File: config.mk
export PLATFORM = asap7
export DESIGN_NAME = mul3_result_acc_flat
export DESIGN_NICKNAME = d
export VERILOG_FILES = /design/src/rtl/mul3_pkg.sv /design/src/rtl/mul3_result_acc_if.sv /design/src/rtl/mul3_result_acc_dp.sv /design/src/rtl/mul3_result_acc.sv /design/src/flat_wrapper.sv
export SDC_FILE = /design/constraint.sdc
export NUM_CORES = 1
export LEC_CHECK = 0
export ABC_AREA = 1
export CORE_MARGIN = 2
export CORE_UTILIZATION = 50
export CORNER = BC
export DETAILED_ROUTE_END_ITERATION = 10
export DONT_BUFFER_PORTS = 1
export PLACE_DENSITY = 0.7
export SLEW_MARGIN = 5
export SYNTH_ARGS = -nofsm -noshare
export SYNTH_HDL_FRONTEND = slang
export SYNTH_SLANG_ARGS = --single-unit
File: constraint.sdc
# times in ps, capacitances in fF
create_clock -name clk -period 650 [get_ports clk]
set_input_delay 130 -clock clk [delete_from_list [all_inputs] [get_ports clk]]
set_output_delay 130 -clock clk [all_outputs]
set_load 2 [all_outputs]
File: src/rtl/mul3_pkg.sv
// Shared state encoding, default widths and the accumulator add helper
// for the mul3 result accumulator.
package mul3_pkg;

    localparam int unsigned PW_DEF    = 14;
    localparam int unsigned ACC_W_DEF = 24;
    localparam int unsigned CW_DEF    = 8;

    // Widest accumulator the add helper supports.
    localparam int unsigned ADD_MAX_W = 64;

    localparam logic [1:0] ST_IDLE = 2'd0;
    localparam logic [1:0] ST_ACC  = 2'd1;
    localparam logic [1:0] ST_DONE = 2'd2;

    typedef enum logic [1:0] {
        IDLE = ST_IDLE,
        ACC  = ST_ACC,
        DONE = ST_DONE
    } state_e;

    typedef struct packed {
        logic                 carry;
        logic [ADD_MAX_W-1:0] sum;
    } add_res_t;

    // Adds two operands that both fit in w bits. carry reports an overflow out
    // of w bits; sum is truncated to w bits, or pinned at 2^w-1 when sat is set.
    function automatic add_res_t sat_add(
        input logic [ADD_MAX_W-1:0] a,
        input logic [ADD_MAX_W-1:0] b,
        input int unsigned          w,
        input logic                 sat
    );
        logic [ADD_MAX_W:0]   full;
        logic [ADD_MAX_W-1:0] mask;
        add_res_t             r;
        full    = {1'b0, a} + {1'b0, b};
        mask    = (ADD_MAX_W'(1) << w) - ADD_MAX_W'(1);
        r.carry = |(full & ~{1'b0, mask});
        r.sum   = full[ADD_MAX_W-1:0] & mask;
        if (sat && r.carry) begin
            r.sum = mask;
        end
        return r;
    endfunction

endpackage

File: src/rtl/mul3_result_acc_if.sv
// Handshake bundle between the product source, the accumulator and the
// result consumer.
interface mul3_result_acc_if
    import mul3_pkg::*;
#(
    parameter int unsigned PW    = PW_DEF,
    parameter int unsigned ACC_W = ACC_W_DEF,
    parameter int unsigned CW    = CW_DEF
);

    logic             start;
    logic [CW-1:0]    len;
    logic [PW-1:0]    p_in;
    logic             in_valid;
    logic             in_ready;
    logic             out_ready;
    logic             out_valid;
    logic [ACC_W-1:0] sum_out;
    logic [PW-1:0]    max_out;
    logic [CW-1:0]    cnt_out;
    logic             ovf;

    modport master (
        output start, len, p_in, in_valid, out_ready,
        input  in_ready, out_valid, sum_out, max_out, cnt_out, ovf
    );

    modport slave (
        input  start, len, p_in, in_valid, out_ready,
        output in_ready, out_valid, sum_out, max_out, cnt_out, ovf
    );

endinterface

File: src/rtl/mul3_result_acc_dp.sv
// Accumulator datapath: running sum, maximum, sample count and sticky overflow.
// Define MUL3_ACC_SAT_EN to saturate the sum instead of wrapping it.
module mul3_acc_dp
    import mul3_pkg::*;
#(
    parameter int unsigned PW    = PW_DEF,
    parameter int unsigned ACC_W = ACC_W_DEF,
    parameter int unsigned CW    = CW_DEF
) (
    input  logic             clk,
    input  logic             rst_n,
    input  logic             clr,
    input  logic             acc_en,
    input  logic [PW-1:0]    p_in,
    output logic [ACC_W-1:0] sum_q,
    output logic [PW-1:0]    max_q,
    output logic [CW-1:0]    cnt_q,
    output logic             ovf_q
);

`ifdef MUL3_ACC_SAT_EN
    localparam logic SAT_EN = 1'b1;
`else
    localparam logic SAT_EN = 1'b0;
`endif

    logic [ACC_W-1:0] sum_d;
    logic [PW-1:0]    max_d;
    logic [CW-1:0]    cnt_d;
    logic             ovf_d;
    add_res_t         add_r;
    logic             unused_add_hi;

    assign add_r         = sat_add(ADD_MAX_W'(sum_q), ADD_MAX_W'(p_in), ACC_W, SAT_EN);
    assign unused_add_hi = ^(add_r.sum >> ACC_W);

    always_comb begin
        sum_d = sum_q;
        max_d = max_q;
        cnt_d = cnt_q;
        ovf_d = ovf_q;
        if (clr) begin
            sum_d = '0;
            max_d = '0;
            cnt_d = '0;
            ovf_d = 1'b0;
        end else if (acc_en) begin
            // A saturated sum stays pinned: any further non-zero add carries again.
            sum_d = add_r.sum[ACC_W-1:0];
            cnt_d = cnt_q + CW'(1);
            ovf_d = ovf_q | add_r.carry;
            if (p_in > max_q) begin
                max_d = p_in;
            end
        end
    end

    always_ff @(posedge clk or negedge rst_n) begin
        if (!rst_n) begin
            sum_q <= '0;
            max_q <= '0;
            cnt_q <= '0;
            ovf_q <= 1'b0;
        end else begin
            sum_q <= sum_d;
            max_q <= max_d;
            cnt_q <= cnt_d;
            ovf_q <= ovf_d;
        end
    end

endmodule

File: src/rtl/mul3_result_acc.sv
// Reduces a run of multiplier products to sum/max/count/overflow statistics.
// Define MUL3_ACC_SAT_EN to saturate the sum instead of wrapping it.
module mul3_result_acc
    import mul3_pkg::*;
#(
    parameter int unsigned PW    = PW_DEF,
    parameter int unsigned ACC_W = ACC_W_DEF,
    parameter int unsigned CW    = CW_DEF
) (
    input  logic             clk,
    input  logic             rst_n,
    mul3_result_acc_if.slave bus
);

    state_e        state_q, state_d;
    logic [CW-1:0] len_q, len_d;
    logic          in_ready_q, in_ready_d;
    logic          out_valid_q, out_valid_d;
    logic          clr;
    logic          acc_en;

    logic [ACC_W-1:0] sum_q;
    logic [PW-1:0]    max_q;
    logic [CW-1:0]    cnt_q;
    logic             ovf_q;

    always_comb begin
        state_d = state_q;
        len_d   = len_q;
        clr     = 1'b0;
        acc_en  = 1'b0;
        case (state_q)
            IDLE: begin
                if (bus.start && (bus.len != '0)) begin
                    len_d   = bus.len;
                    clr     = 1'b1;
                    state_d = ACC;
                end
            end
            ACC: begin
                if (bus.in_valid && in_ready_q) begin
                    acc_en = 1'b1;
                    if ((cnt_q + CW'(1)) == len_q) begin
                        state_d = DONE;
                    end
                end
            end
            DONE: begin
                if (bus.out_ready) begin
                    state_d = IDLE;
                end
            end
            default: state_d = IDLE;
        endcase
        // Handshake outputs are registered copies of the next-state decode.
        in_ready_d  = (state_d == ACC);
        out_valid_d = (state_d == DONE);
    end

    always_ff @(posedge clk or negedge rst_n) begin
        if (!rst_n) begin
            state_q     <= IDLE;
            len_q       <= '0;
            in_ready_q  <= 1'b0;
            out_valid_q <= 1'b0;
        end else begin
            state_q     <= state_d;
            len_q       <= len_d;
            in_ready_q  <= in_ready_d;
            out_valid_q <= out_valid_d;
        end
    end

    mul3_acc_dp #(
        .PW    (PW),
        .ACC_W (ACC_W),
        .CW    (CW)
    ) u_dp (
        .clk    (clk),
        .rst_n  (rst_n),
        .clr    (clr),
        .acc_en (acc_en),
        .p_in   (bus.p_in),
        .sum_q  (sum_q),
        .max_q  (max_q),
        .cnt_q  (cnt_q),
        .ovf_q  (ovf_q)
    );

    assign bus.in_ready  = in_ready_q;
    assign bus.out_valid = out_valid_q;
    assign bus.sum_out   = sum_q;
    assign bus.max_out   = max_q;
    assign bus.cnt_out   = cnt_q;
    assign bus.ovf       = ovf_q;

endmodule

File: src/flat_wrapper.sv
// flat-port wrapper written by rule: the top's interface ports become plain ports
module mul3_result_acc_flat import mul3_pkg::*;
#(
    parameter int unsigned PW    = PW_DEF,
    parameter int unsigned ACC_W = ACC_W_DEF,
    parameter int unsigned CW    = CW_DEF
)
  (clk, rst_n, bus_start, bus_len, bus_p_in, bus_in_valid, bus_out_ready, bus_in_ready, bus_out_valid, bus_sum_out, bus_max_out, bus_cnt_out, bus_ovf);
  mul3_result_acc_if #(.PW(PW), .ACC_W(ACC_W), .CW(CW)) bus_i ();
  input  logic clk;
  input  logic rst_n;
  input wire logic [$bits(bus_i.start)-1:0] bus_start;
  input wire logic [$bits(bus_i.len)-1:0] bus_len;
  input wire logic [$bits(bus_i.p_in)-1:0] bus_p_in;
  input wire logic [$bits(bus_i.in_valid)-1:0] bus_in_valid;
  input wire logic [$bits(bus_i.out_ready)-1:0] bus_out_ready;
  output wire logic [$bits(bus_i.in_ready)-1:0] bus_in_ready;
  output wire logic [$bits(bus_i.out_valid)-1:0] bus_out_valid;
  output wire logic [$bits(bus_i.sum_out)-1:0] bus_sum_out;
  output wire logic [$bits(bus_i.max_out)-1:0] bus_max_out;
  output wire logic [$bits(bus_i.cnt_out)-1:0] bus_cnt_out;
  output wire logic [$bits(bus_i.ovf)-1:0] bus_ovf;
  assign bus_i.start = bus_start;
  assign bus_i.len = bus_len;
  assign bus_i.p_in = bus_p_in;
  assign bus_i.in_valid = bus_in_valid;
  assign bus_i.out_ready = bus_out_ready;
  assign bus_in_ready = bus_i.in_ready;
  assign bus_out_valid = bus_i.out_valid;
  assign bus_sum_out = bus_i.sum_out;
  assign bus_max_out = bus_i.max_out;
  assign bus_cnt_out = bus_i.cnt_out;
  assign bus_ovf = bus_i.ovf;
  mul3_result_acc #(.PW(PW), .ACC_W(ACC_W), .CW(CW)) u_core (.clk(clk), .rst_n(rst_n), .bus(bus_i));
endmodule
==> impl_results.md, run 1 <==
* Flops & latches, synth at 57
* Final Cycle Share at 45.3%
* Clk buf depth at 2
* Max_cap viols at 0
* Area of the multi-input gates at 39.1 sq um
* CP Cell Sequence: OR4x1 > OAI21x1 > OAI21x1 > OAI21x1
* Die ar. at 240 sq um
* Ant. Diodes at 0
* Port bufs at 0
* H-tree levels at 3
* Final Max Slew Viols at 0
* Power density cells at 12600 nW/um^2
* Num rows at 42
* Cts bufs inserted at 9
* TritonCTS clock tree: done
* P&R area growth vs syn at 8.55%
* Height of the die at 15.5 microns
* Hold buffers post-CTS at 0
* # setup viols final at 0
* Final TNS setup at 0 ps
* CP dominant cell by count: OAI21x1
* Mapped Avg Cell Area at 0.129 sq um
* Worst Setup Start Kind: primary input
* RSZ-0062 raised after global routing: no
* Final Hold Vio Count at 0
* Routed length per instance at 2.01 microns
* First-pass GRT wire length at 2120 microns
* Slew @ Worst Pin at 136 ps
* Sequential cell area at 21.6 sq um
* Hold WC Path Type: register to register
* Largest net degree at the start of global routing at 58
* Non-filler cells, final at 660
* Post-CTS Resized at 0
* Setup CP Type: primary input to register
* Register area share after synthesis at 32.7%
* Layout fillers at 703
* WP buf/inv at 0
* Final setup margin at 355 ps
* CTS clk-pin slew, worst paths at 16 ps
* CP required at 679 ps
* CTS Sinks at 57
* Placed Area at 70.2 sq um
* Critical path's largest stage delay at 77 ps
* Status: completed
* Initial Utilization at 51.0%
* Yosys warns at 1
* Fmax at 3390 MHz
* Design area at 71.8 sq um
* GPL Wtd Cong at 0.563
* Remaining antenna violation count at 0
* Critical Path End Type: register
* Gr ovfl total at 0
* Number of remaining DRC errors at 0
* Synthesized area at 66.2 sq um
* Leakage at 36.2 nW
* DP Worst Slack at 307 ps
* Post-synthesis cell count at 513
* 1st-pass router iterations at 4
* Net total in the final layout at 599
* Dpl hpwl at 1080 microns
* DR vias at 4329
* Die width at 15.5 microns
* Clk_skew at 2.89 ps
* Initial DRC count at 110
* Core box area at 130 sq um
* Total GRT Usage at 6.83%
* I/O pin total at 76
* Final Util at 55.3%
* Clock root buffer: BUFx4
* Shortest period the worst path allows at 295 ps
* Worst skew pair latency at 46 ps
* VDD IR-drop max at 0.00336 V
* Count of cell types in the netlist at 36
* Vias in the first global route at 4187
* Cells after DPL at 644
* Number of buffers added for setup after CTS at 0
* Vias per cell at 6.56
* Commonest register cell after synthesis: DFFASRHQNx1
* Asr flop ratio synth at 100%
* Final Power at 0.902 mW
* Layout cell share with drive strength beyond 1 at 19.1%
* CP max stage cell: OAI21x1
* CP max FO at 20
* Slew HR at 57.4%
* Arrival time at the worst endpoint at 324 ps
* Drt total wl at 1320 microns
* Final hold slack at 38.9 ps
* Family with the most delay on the worst path: compound AO/OA/AOI/OAI gates
[logic make-up after synthesis]
group / synth area share [%]
other: 0.0661
xor gates and xnor gates: 9.85
buffers and inverters: 8.17
DFF: 32.7
and+or+nand+nor: 26.8
AOI/OAI and AO/OA: 21.4
adders and majority gates: 1.10
[layout by cell type (no fill, tap or decap), drive strengths merged]
master and count:
AOI21 35, OAI22 9, OR4 3, AND2 32, INV 103, OR5 1, AO32 2, BUF 12
XNOR2 9, XOR2 31, AND5 1, TIEHI 57, DFFASRHQN 57, OAI21 42, AO22 7, NOR3 8
NAND3 13, OA21 5, FA 1, NAND2 69, AOI22 3, AND3 6, MAJ 4, AO21 20
OR2 1, NOR2 44, OR3 1
[cell type report]
type | instances | share of cell area (%)
Tie cell | 57 | 3.47
Inverter | 99 | 6.33
Tap cell | 84 | 3.41
Multi-Input combinational cell | 347 | 54.5
Clock inverter | 4 | 0.447
Sequential cell | 57 | 30.1
Clock buffer | 12 | 1.81
[registers in the layout, indices dropped and copies added (netlist names)]
| name | count |
|---|---|
| u_core.bus.in_ready | 1 |
| u_core.bus.out_valid | 1 |
| u_core.len_q | 8 |
| u_core.u_dp.cnt_q | 8 |
| u_core.u_dp.max_q | 14 |
| u_core.u_dp.ovf_q | 1 |
| u_core.u_dp.sum_q | 24 |
[metal layers]
metal / global-route usage [%] / wire length, microns / up-vias
M6: 0 / 0 / 0
M7: 0 / 0 / -
M5: 2.61 / 65 / 0
M2: 13.8 / 465 / 2388
M3: 13.7 / 653 / 213
M4: 3.27 / 139 / 58
M1: - / - / 1670
[path summary, 6_finish.rpt]
kind                                      start               endpoint  slack (ps)  cells past startpoint
max                                  bus_len[7]  u_core.u_dp.max_q[12]         355                      4
min                        u_core.u_dp.cnt_q[7]   u_core.u_dp.cnt_q[7]          39                      1
max reg2reg                 u_core.bus.in_ready  u_core.u_dp.sum_q[23]         375                      8
min reg2reg                u_core.u_dp.cnt_q[7]   u_core.u_dp.cnt_q[7]          39                      1
min in group asynchronous                 rst_n        u_core.len_q[0]          66                      0
max in group asynchronous                 rst_n  u_core.u_dp.sum_q[12]         563                      0
[cell usage after synthesis, types with 2 or more instances]
master        n  area share (%)
NOR2x1       41             5.4
BUFx6f        2            0.44
INVx3         2            0.22
XOR2x2       28             6.8
AO22x1        7             1.4
DFFASRHQNx1  57              33
AOI22x1       3            0.66
NAND3x1      13             3.2
XOR2x1        3            0.79
AND3x1        6            0.79
BUFx2         5            0.55
INVx2        11            0.97
AO21x1       20             2.6
MAJx2         4            0.79
OA21x2        5            0.77
NAND2x1      66             8.7
NAND2x2       3            0.66
NOR3x1        8             1.9
XNOR2x1       4             1.1
INVx1        86             5.7
OAI22x1       9             2.0
AND2x2       32             4.2
OR4x1         3            0.46
OAI21x1      42             7.4
NOR2x2        3            0.66
XNOR2x2       5             1.2
AOI21x1      35             6.2
AO32x1        2            0.35
[power by group]
group | switching, mW | internal [mW] | total [mW]
combinational | 0.325 | 0.227 | 0.552
sequential | 0.0623 | 0.185 | 0.247
clock | 0.0526 | 0.0505 | 0.103
(Power assumes the default switching activity.)
==> run 2, diff against run 1 <==
==> constraint.sdc (replaced) <==
# times in ps, capacitances in fF
create_clock -name clk -period 300 [get_ports clk]
set_input_delay 60 -clock clk [delete_from_list [all_inputs] [get_ports clk]]
set_output_delay 60 -clock clk [all_outputs]
set_load 2 [all_outputs]
==> run 2 against run 1 <==
Combinational power increased by 120%. Utilization increased by 0.69 points. Final cell count increased by 0.76%. Clock-buffer cell count increased by 2. Clock skew decreased by 0.36 ps. Clock power increased to 2.8 times the previous value. Sequential power increased by 120%. Sequential share of layout area decreased by 0.37 points. Largest cell class unchanged. Highest routed layer unchanged.
==> impl_results.md, run 2 (same netlist as run 1, synthesis figures left out) <==
* Status: completed
* Fmax at 4070 MHz
* Critical Path End Type: register
* Cells after DPL at 647 (+0.47%)
* Grt M3 use at 14.0% (+0.30 points)
* Slew @ Worst Pin at 209 ps (+73.0 ps)
* Setup CP Type: register to register
* I/O pin total at 76 (unchanged)
* Final Max Slew Viols at 0 (unchanged)
* # setup viols final at 0 (unchanged)
* Net total in the final layout at 604 (+0.83%)
* Clk_skew at 2.53 ps (-0.361 ps)
* R2r endpoint: u_core.u_dp.sum_q[18]
* Number of remaining DRC errors at 0 (unchanged)
* Design area at 72.7 sq um (+1.2%)
* Initial DRC count at 76 (-31%)
* Vias per cell at 6.69 (+2.1%)
* CP max stage cell: DFFASRHQNx1
* Final Cycle Share at 81.8%
* Worst setup endpoint: u_core.u_dp.sum_q[18]
* Layout fillers at 705 (+0.28%)
* Post-CTS Resized at 0 (unchanged)
* Worst skew pair latency at 46 ps (about the same)
* Gr ovfl total at 0 (unchanged)
* Non-filler cells, final at 665 (+0.76%)
* Slew HR at 34.6% (-23 points)
* Die width at 15.5 microns (unchanged)
* M4 usage at 3.37% (+0.097 points)
* Length of routed M4 wiring at 159 microns (+14%)
* DR vias at 4452 (+2.8%)
* Final Util at 56.0% (+0.69 points)
* Critical path's largest stage delay at 56 ps (-21 ps)
* CTS clk-pin slew, worst paths at 16 ps (about the same)
* Hold WC Path Type: primary input to async pin
* Num rows at 42 (unchanged)
* Number of buffers added for setup after CTS at 0 (unchanged)
* Leakage at 37.1 nW (+2.4%)
* Most frequent cells in the layout: INVx1 (86), NAND2x1 (66), DFFASRHQNx1 (57), TIEHIx1 (57), OAI21x1 (42)
* Top reg by flops: u_core.u_dp.sum_q
* Worst r2r src: u_core.u_dp.sum_q[1]
* CTS Sinks at 57 (unchanged)
* Placed Area at 70.5 sq um (+0.37%)
* VDD IR-drop max at 0.00677 V (+100%)
* Initial Utilization at 51.0% (unchanged)
* CP required at 333 ps (-347 ps)
* Sequential cell area at 21.6 sq um (unchanged)
* Max reg flops at 24 (unchanged)
* Drt total wl at 1340 microns (+1.4%)
* Final Power at 2.02 mW (+120%)
* Layout cell share with drive strength beyond 1 at 19.8% (+0.70 points)
* CP max FO at 6 (-70%)
* Height of the die at 15.5 microns (unchanged)
* Core box area at 130 sq um (unchanged)
* Dpl hpwl at 1070 microns (-0.41%)
* Power density cells at 27800 nW/um^2 (+120%)
* Routed length per instance at 2.02 microns (+0.60%)
* Final hold slack at 10.1 ps (-28.8 ps)
* Die ar. at 240 sq um (unchanged)
* Commonest non-fill, non-tap cell in the layout: INVx1
* RSZ-0062 raised after global routing: no
* Clk buf depth at 2 (unchanged)
* Global routing usage on M2 at 14.4% (+0.60 points)
* Final TNS setup at 0 ps (unchanged)
* Clock root buffer: BUFx4
* Final Hold Vio Count at 0 (unchanged)
* Most Crowded Layer GR: M2
* DRT M2 WL at 470 microns (+1.1%)
* First-pass GRT wire length at 2170 microns (+2.3%)
* TritonCTS clock tree: done
* Final setup margin at 54.6 ps (-301 ps)
* Area of the multi-input gates at 39.1 sq um (unchanged)
* Port bufs at 0 (unchanged)
* CP dominant cell by count: NOR2x1
* Critical Path Start: u_core.u_dp.sum_q[1]
* Largest regs: u_core.u_dp.sum_q x24, u_core.u_dp.max_q x14
* Cts bufs inserted at 9 (unchanged)
* H-tree levels at 3 (unchanged)
* Reg2Reg Setup Slack at 55 ps (-321 ps)
* Shortest period the worst path allows at 245 ps
* Vias in the first global route at 4211 (+0.57%)
* CP Cell Sequence: INVx1 > FAx1 > NOR2x1 > NAND3x1 > AOI21x1 > OAI21x1 > NOR3x1 > NOR2x1
* Wire length on M3 at 641 microns (-1.8%)
* Total GRT Usage at 7.03% (+0.21 points)
* DP Worst Slack at 57.4 ps (-249 ps)
* Ant. Diodes at 0 (unchanged)
* GPL Wtd Cong at 0.557 (-1.0%)
* R2R depth at 8 (unchanged)
* Arrival time at the worst endpoint at 278 ps (-46 ps)
* 1st-pass router iterations at 4 (unchanged)
* Max_cap viols at 0 (unchanged)
* Largest net degree at the start of global routing at 53 (-8.6%)
* Remaining antenna violation count at 0 (unchanged)
* Worst Setup Start Kind: register
* P&R area growth vs syn at 9.89%
[run 2: cell count changes in the layout (fill, tap and decap cells not counted)]
| cell | change |
|---|---|
| BUFx2 | +1 |
| INVx3 | -1 |
| INVx4 | -2 |
| INVx5 | +1 |
| BUFx3 | +3 |
| BUFx12 | +3 |
[run 2: worst min-delay path by stage]
stage                         startpoint               endpoint  slack, ps
finish                             rst_n  u_core.u_dp.max_q[10]         10
global placement    u_core.u_dp.cnt_q[7]   u_core.u_dp.cnt_q[7]         37
detailed placement  u_core.u_dp.cnt_q[7]   u_core.u_dp.cnt_q[7]         38
global route                       rst_n   u_core.u_dp.max_q[8]          9
CTS                                rst_n   u_core.u_dp.max_q[9]         10
floorplan           u_core.u_dp.cnt_q[7]   u_core.u_dp.cnt_q[7]         36
[run 2: repair_timing]
item / in CTS / in global routing
hold endpoints to repair: 52 / 0
hold buffers: 2 / 0
setup endpoints to repair: 0 / 0
[run 2: final cells by class]
type                    count  area share, %
flip-flops and latches     57           29.7
well taps                  84           3.37
clock buffers              14           2.65
repair buffers              5          0.561
inverters                  99           6.26
clock inverters             2          0.241
tie cells                  57           3.43
multi-input cells         347           53.8
[run 2: per-layer routing]
| layer | vias up | share of wire (%) |
|---|---|---|
| M1 | 1680 | - |
| M3 | 229 | 48 |
| M6 | 0 | 0 |
| M7 | - | 0 |
| M5 | 0 | 5.2 |
| M4 | 67 | 12 |
| M2 | 2476 | 35 |
[run 2: critical path: cells and delay by family, from the launching register on]
family,cells,cell delay [ps]
AND/OR/NAND/NOR,4,69
flip-flops,1,56
AO/OA/AOI/OAI,2,50
adder cells (fa/ha/maj),1,30
buffers and inverters,1,24
[run 2: power breakdown]
| group | internal (mW) | switching [mW] |
|---|---|---|
| registers | 0.401 | 0.131 |
| logic | 0.491 | 0.714 |
| clock network | 0.169 | 0.115 |
| total | 1.06 | 0.960 |
==> run 3, diff against run 2 <==
==> constraint.sdc (replaced) <==
# times in ps, capacitances in fF
create_clock -name clk -period 240 [get_ports clk]
set_input_delay 48 -clock clk [delete_from_list [all_inputs] [get_ports clk]]
set_output_delay 48 -clock clk [all_outputs]
set_load 2 [all_outputs]
==> run 3 against run 2 <==
Critical endpoint is now u_core.u_dp.sum_q[19]. Highest routed layer unchanged. First-iteration DRC count down 13%. Maximum frequency up 4.8%. Power up 29%. Clock power up 13%. Global-route usage about the same. Final area up 4.3%. Combinational power up 36%. Worst hold slack worse by 7.3 ps. Largest cell class unchanged. Utilization up 2.4 points. Non-clock buffer count up 41. Flip-flop and latch count unchanged.
==> impl_results.md, run 3 (same netlist as run 1, synthesis figures left out) <==
* Clk buf depth at 2 (unchanged)
* Final Cycle Share at 97.6% (+16 points)
* Gr ovfl total at 0 (unchanged)
* Core box area at 130 sq um (unchanged)
* Top reg by flops: u_core.u_dp.sum_q
* Slew @ Worst Pin at 226 ps (+16.3 ps)
* Vias per cell at 6.60 (-1.4%)
* Routed length per instance at 2.00 microns (-0.68%)
* Final hold slack at 2.73 ps (-7.33 ps)
* Net Switching at 1.23 mW (+28%)
* Num rows at 42 (unchanged)
* Area of the multi-input gates at 39.1 sq um (unchanged)
* Reg2Reg Setup Slack at 6 ps (-49 ps)
* Clock root buffer: BUFx4
* CTS Sinks at 57 (unchanged)
* DRT M2 WL at 512 microns (+8.9%)
* Commonest non-fill, non-tap cell in the layout: INVx1
* Largest net degree at the start of global routing at 58 (+9.4%)
* Ant. Diodes at 0 (unchanged)
* Final TNS setup at 0 ps (unchanged)
* Clock Power Share at 12.3% (-1.8 points)
* Layout cell share with drive strength beyond 1 at 25.1% (+5.3 points)
* Hold WC Path Type: primary input to register
* # setup viols final at 0 (unchanged)
* Combinational share of power at 62.6% (+3.0 points)
* CP required at 272 ps (-61 ps)
* Leakage at 39.5 nW (+6.5%)
* Length of routed M4 wiring at 138 microns (-13%)
* Height of the die at 15.5 microns (unchanged)
* VDD IR-drop max at 0.00868 V (+28%)
* Fmax at 4270 MHz (+4.8%)
* Wire length on M3 at 690 microns (+7.6%)
* Slew HR at 29.5% (-5.1 points)
* Sequential cell area at 21.6 sq um (unchanged)
* Most frequent cells in the layout: INVx1 (86), NAND2x1 (66), DFFASRHQNx1 (57), TIEHIx1 (57), OAI21x1 (42)
* Layout fillers at 707 (+0.28%)
* Initial Utilization at 51.0% (unchanged)
* I/O pin total at 76 (unchanged)
* Number of remaining DRC errors at 0 (unchanged)
* GPL Wtd Cong at 0.562 (+0.86%)
* Shortest period the worst path allows at 234 ps (-11.2 ps)
* Max_cap viols at 0 (unchanged)
* Net total in the final layout at 645 (+6.8%)
* Setup CP Type: register to register
* Arrival time at the worst endpoint at 266 ps (-12 ps)
* Max reg flops at 24 (unchanged)
* Power density cells at 34200 nW/um^2 (+23%)
* Vias in the first global route at 4331 (+2.8%)
* CTS clk-pin slew, worst paths at 16 ps (about the same)
* Status: completed
* Port bufs at 0 (unchanged)
* Die ar. at 240 sq um (unchanged)
* Largest regs: u_core.u_dp.sum_q x24, u_core.u_dp.max_q x14
* Final Max Slew Viols at 0 (unchanged)
* Die width at 15.5 microns (unchanged)
* TritonCTS clock tree: done
* 1st-pass router iterations at 2 (-2)
* Clk_skew at 2.70 ps (+0.173 ps)
* Drt total wl at 1420 microns (+5.4%)
* P&R area growth vs syn at 14.7%
* Dpl hpwl at 1140 microns (+6.0%)
* Critical Path End Type: register
* Remaining antenna violation count at 0 (unchanged)
* Final Power at 2.60 mW (+29%)
* Final Hold Vio Count at 0 (unchanged)
* Cts bufs inserted at 9 (unchanged)
* First-pass GRT wire length at 2200 microns (+1.0%)
* CP max FO at 4 (-2)
* Worst Setup Start Kind: register
* Worst skew pair latency at 46 ps (about the same)
* Sequential power share at 25.1% (-1.2 points)
* DR vias at 4662 (+4.7%)
* H-tree levels at 3 (unchanged)
* Switching Share at 47.4% (-0.059 points)
* P_int at 1.37 mW (+29%)
* Total GRT Usage at 7.07% (+0.036 points)
* Initial DRC count at 66 (-13%)
-- run 3: cell types whose count changed in the layout (fill, tap and decap cells not counted) --
cell    change
BUFx12      -2
BUFx2      +19
BUFx3      +21
BUFx6f      +1
BUFx8       +1
INVx3       +1
-- run 3: what timing repair did --
action,4_1_cts,5_1_grt
hold endpoints to repair,65,12
resized for setup,0,0
hold buffers,9,12
setup buffers,0,7
endpoints found under the setup margin,0,6
-- run 3: power by group through the flow --
stage / clock network (mW) / registers (mW) / logic (mW)
3_5_place_dp: 0 / 0.661 / 1.59
3_3_place_gp: 0 / 0.657 / 1.57
2_1_floorplan: 0 / 0.653 / 1.40
4_1_cts: 0.326 / 0.654 / 1.61
5_1_grt: 0.340 / 0.662 / 1.70
6_report: 0.320 / 0.652 / 1.63
-- run 3: worst paths after layout --
kind                                         endpoint  cells past startpoint                 start
worst max-delay path            u_core.u_dp.sum_q[19]                     11  u_core.u_dp.sum_q[4]
worst min-delay path             u_core.u_dp.max_q[4]                      2           bus_p_in[4]
worst max register to register  u_core.u_dp.sum_q[19]                     11  u_core.u_dp.sum_q[4]
worst min register to register   u_core.u_dp.cnt_q[7]                      1  u_core.u_dp.cnt_q[7]
max in group asynchronous       u_core.u_dp.sum_q[10]                      1                 rst_n
min in group asynchronous             u_core.len_q[0]                      1                 rst_n
-- run 3: per-layer routing --
metal | up-vias | track usage (%) | part of all wire (%)
M7 | - | 0 | 0
M6 | 0 | 0 | 0
M5 | 0 | 3.03 | 5.2
M4 | 57 | 2.90 | 9.8
M3 | 238 | 14.2 | 49
M2 | 2606 | 14.4 | 36
M1 | 1761 | - | -
-- run 3: per-stage QoR --
step	worst slack [ps]	cell area, sq um	cells	util, %
4_1_cts	3.43	74.3	687	57.3
5_1_grt	-0.801	75.9	706	58.4
3_3_place_gp	9.19	71.8	662	55.3
6_report	5.81	75.9	706	58.4
2_1_floorplan	16.0	68.6	569	-
3_5_place_dp	7.51	71.8	662	55.3
-- run 3: area by class of cell --
| type | instances | area share (%) |
|---|---|---|
| multi-input combinational | 347 | 51.6 |
| sequential | 57 | 28.5 |
| inverter | 99 | 6.00 |
| timing repair buffer | 46 | 4.98 |
| tie | 57 | 3.29 |
| tap | 84 | 3.23 |
| clock buffer | 13 | 2.15 |
| clock inverter | 3 | 0.327 |
-- run 3: worst max-delay path, cell delays in order (launching register included) --
cell and delay (ps):
DFFASRHQNx1 53, XNOR2x1 27, INVx1 12, NOR2x1 12, NAND2x1 12, NOR2x1 15, OAI21x1 16, AOI21x1 20
BUFx6f 20, NAND3x1 13, NAND2x1 10, NOR2x1 8
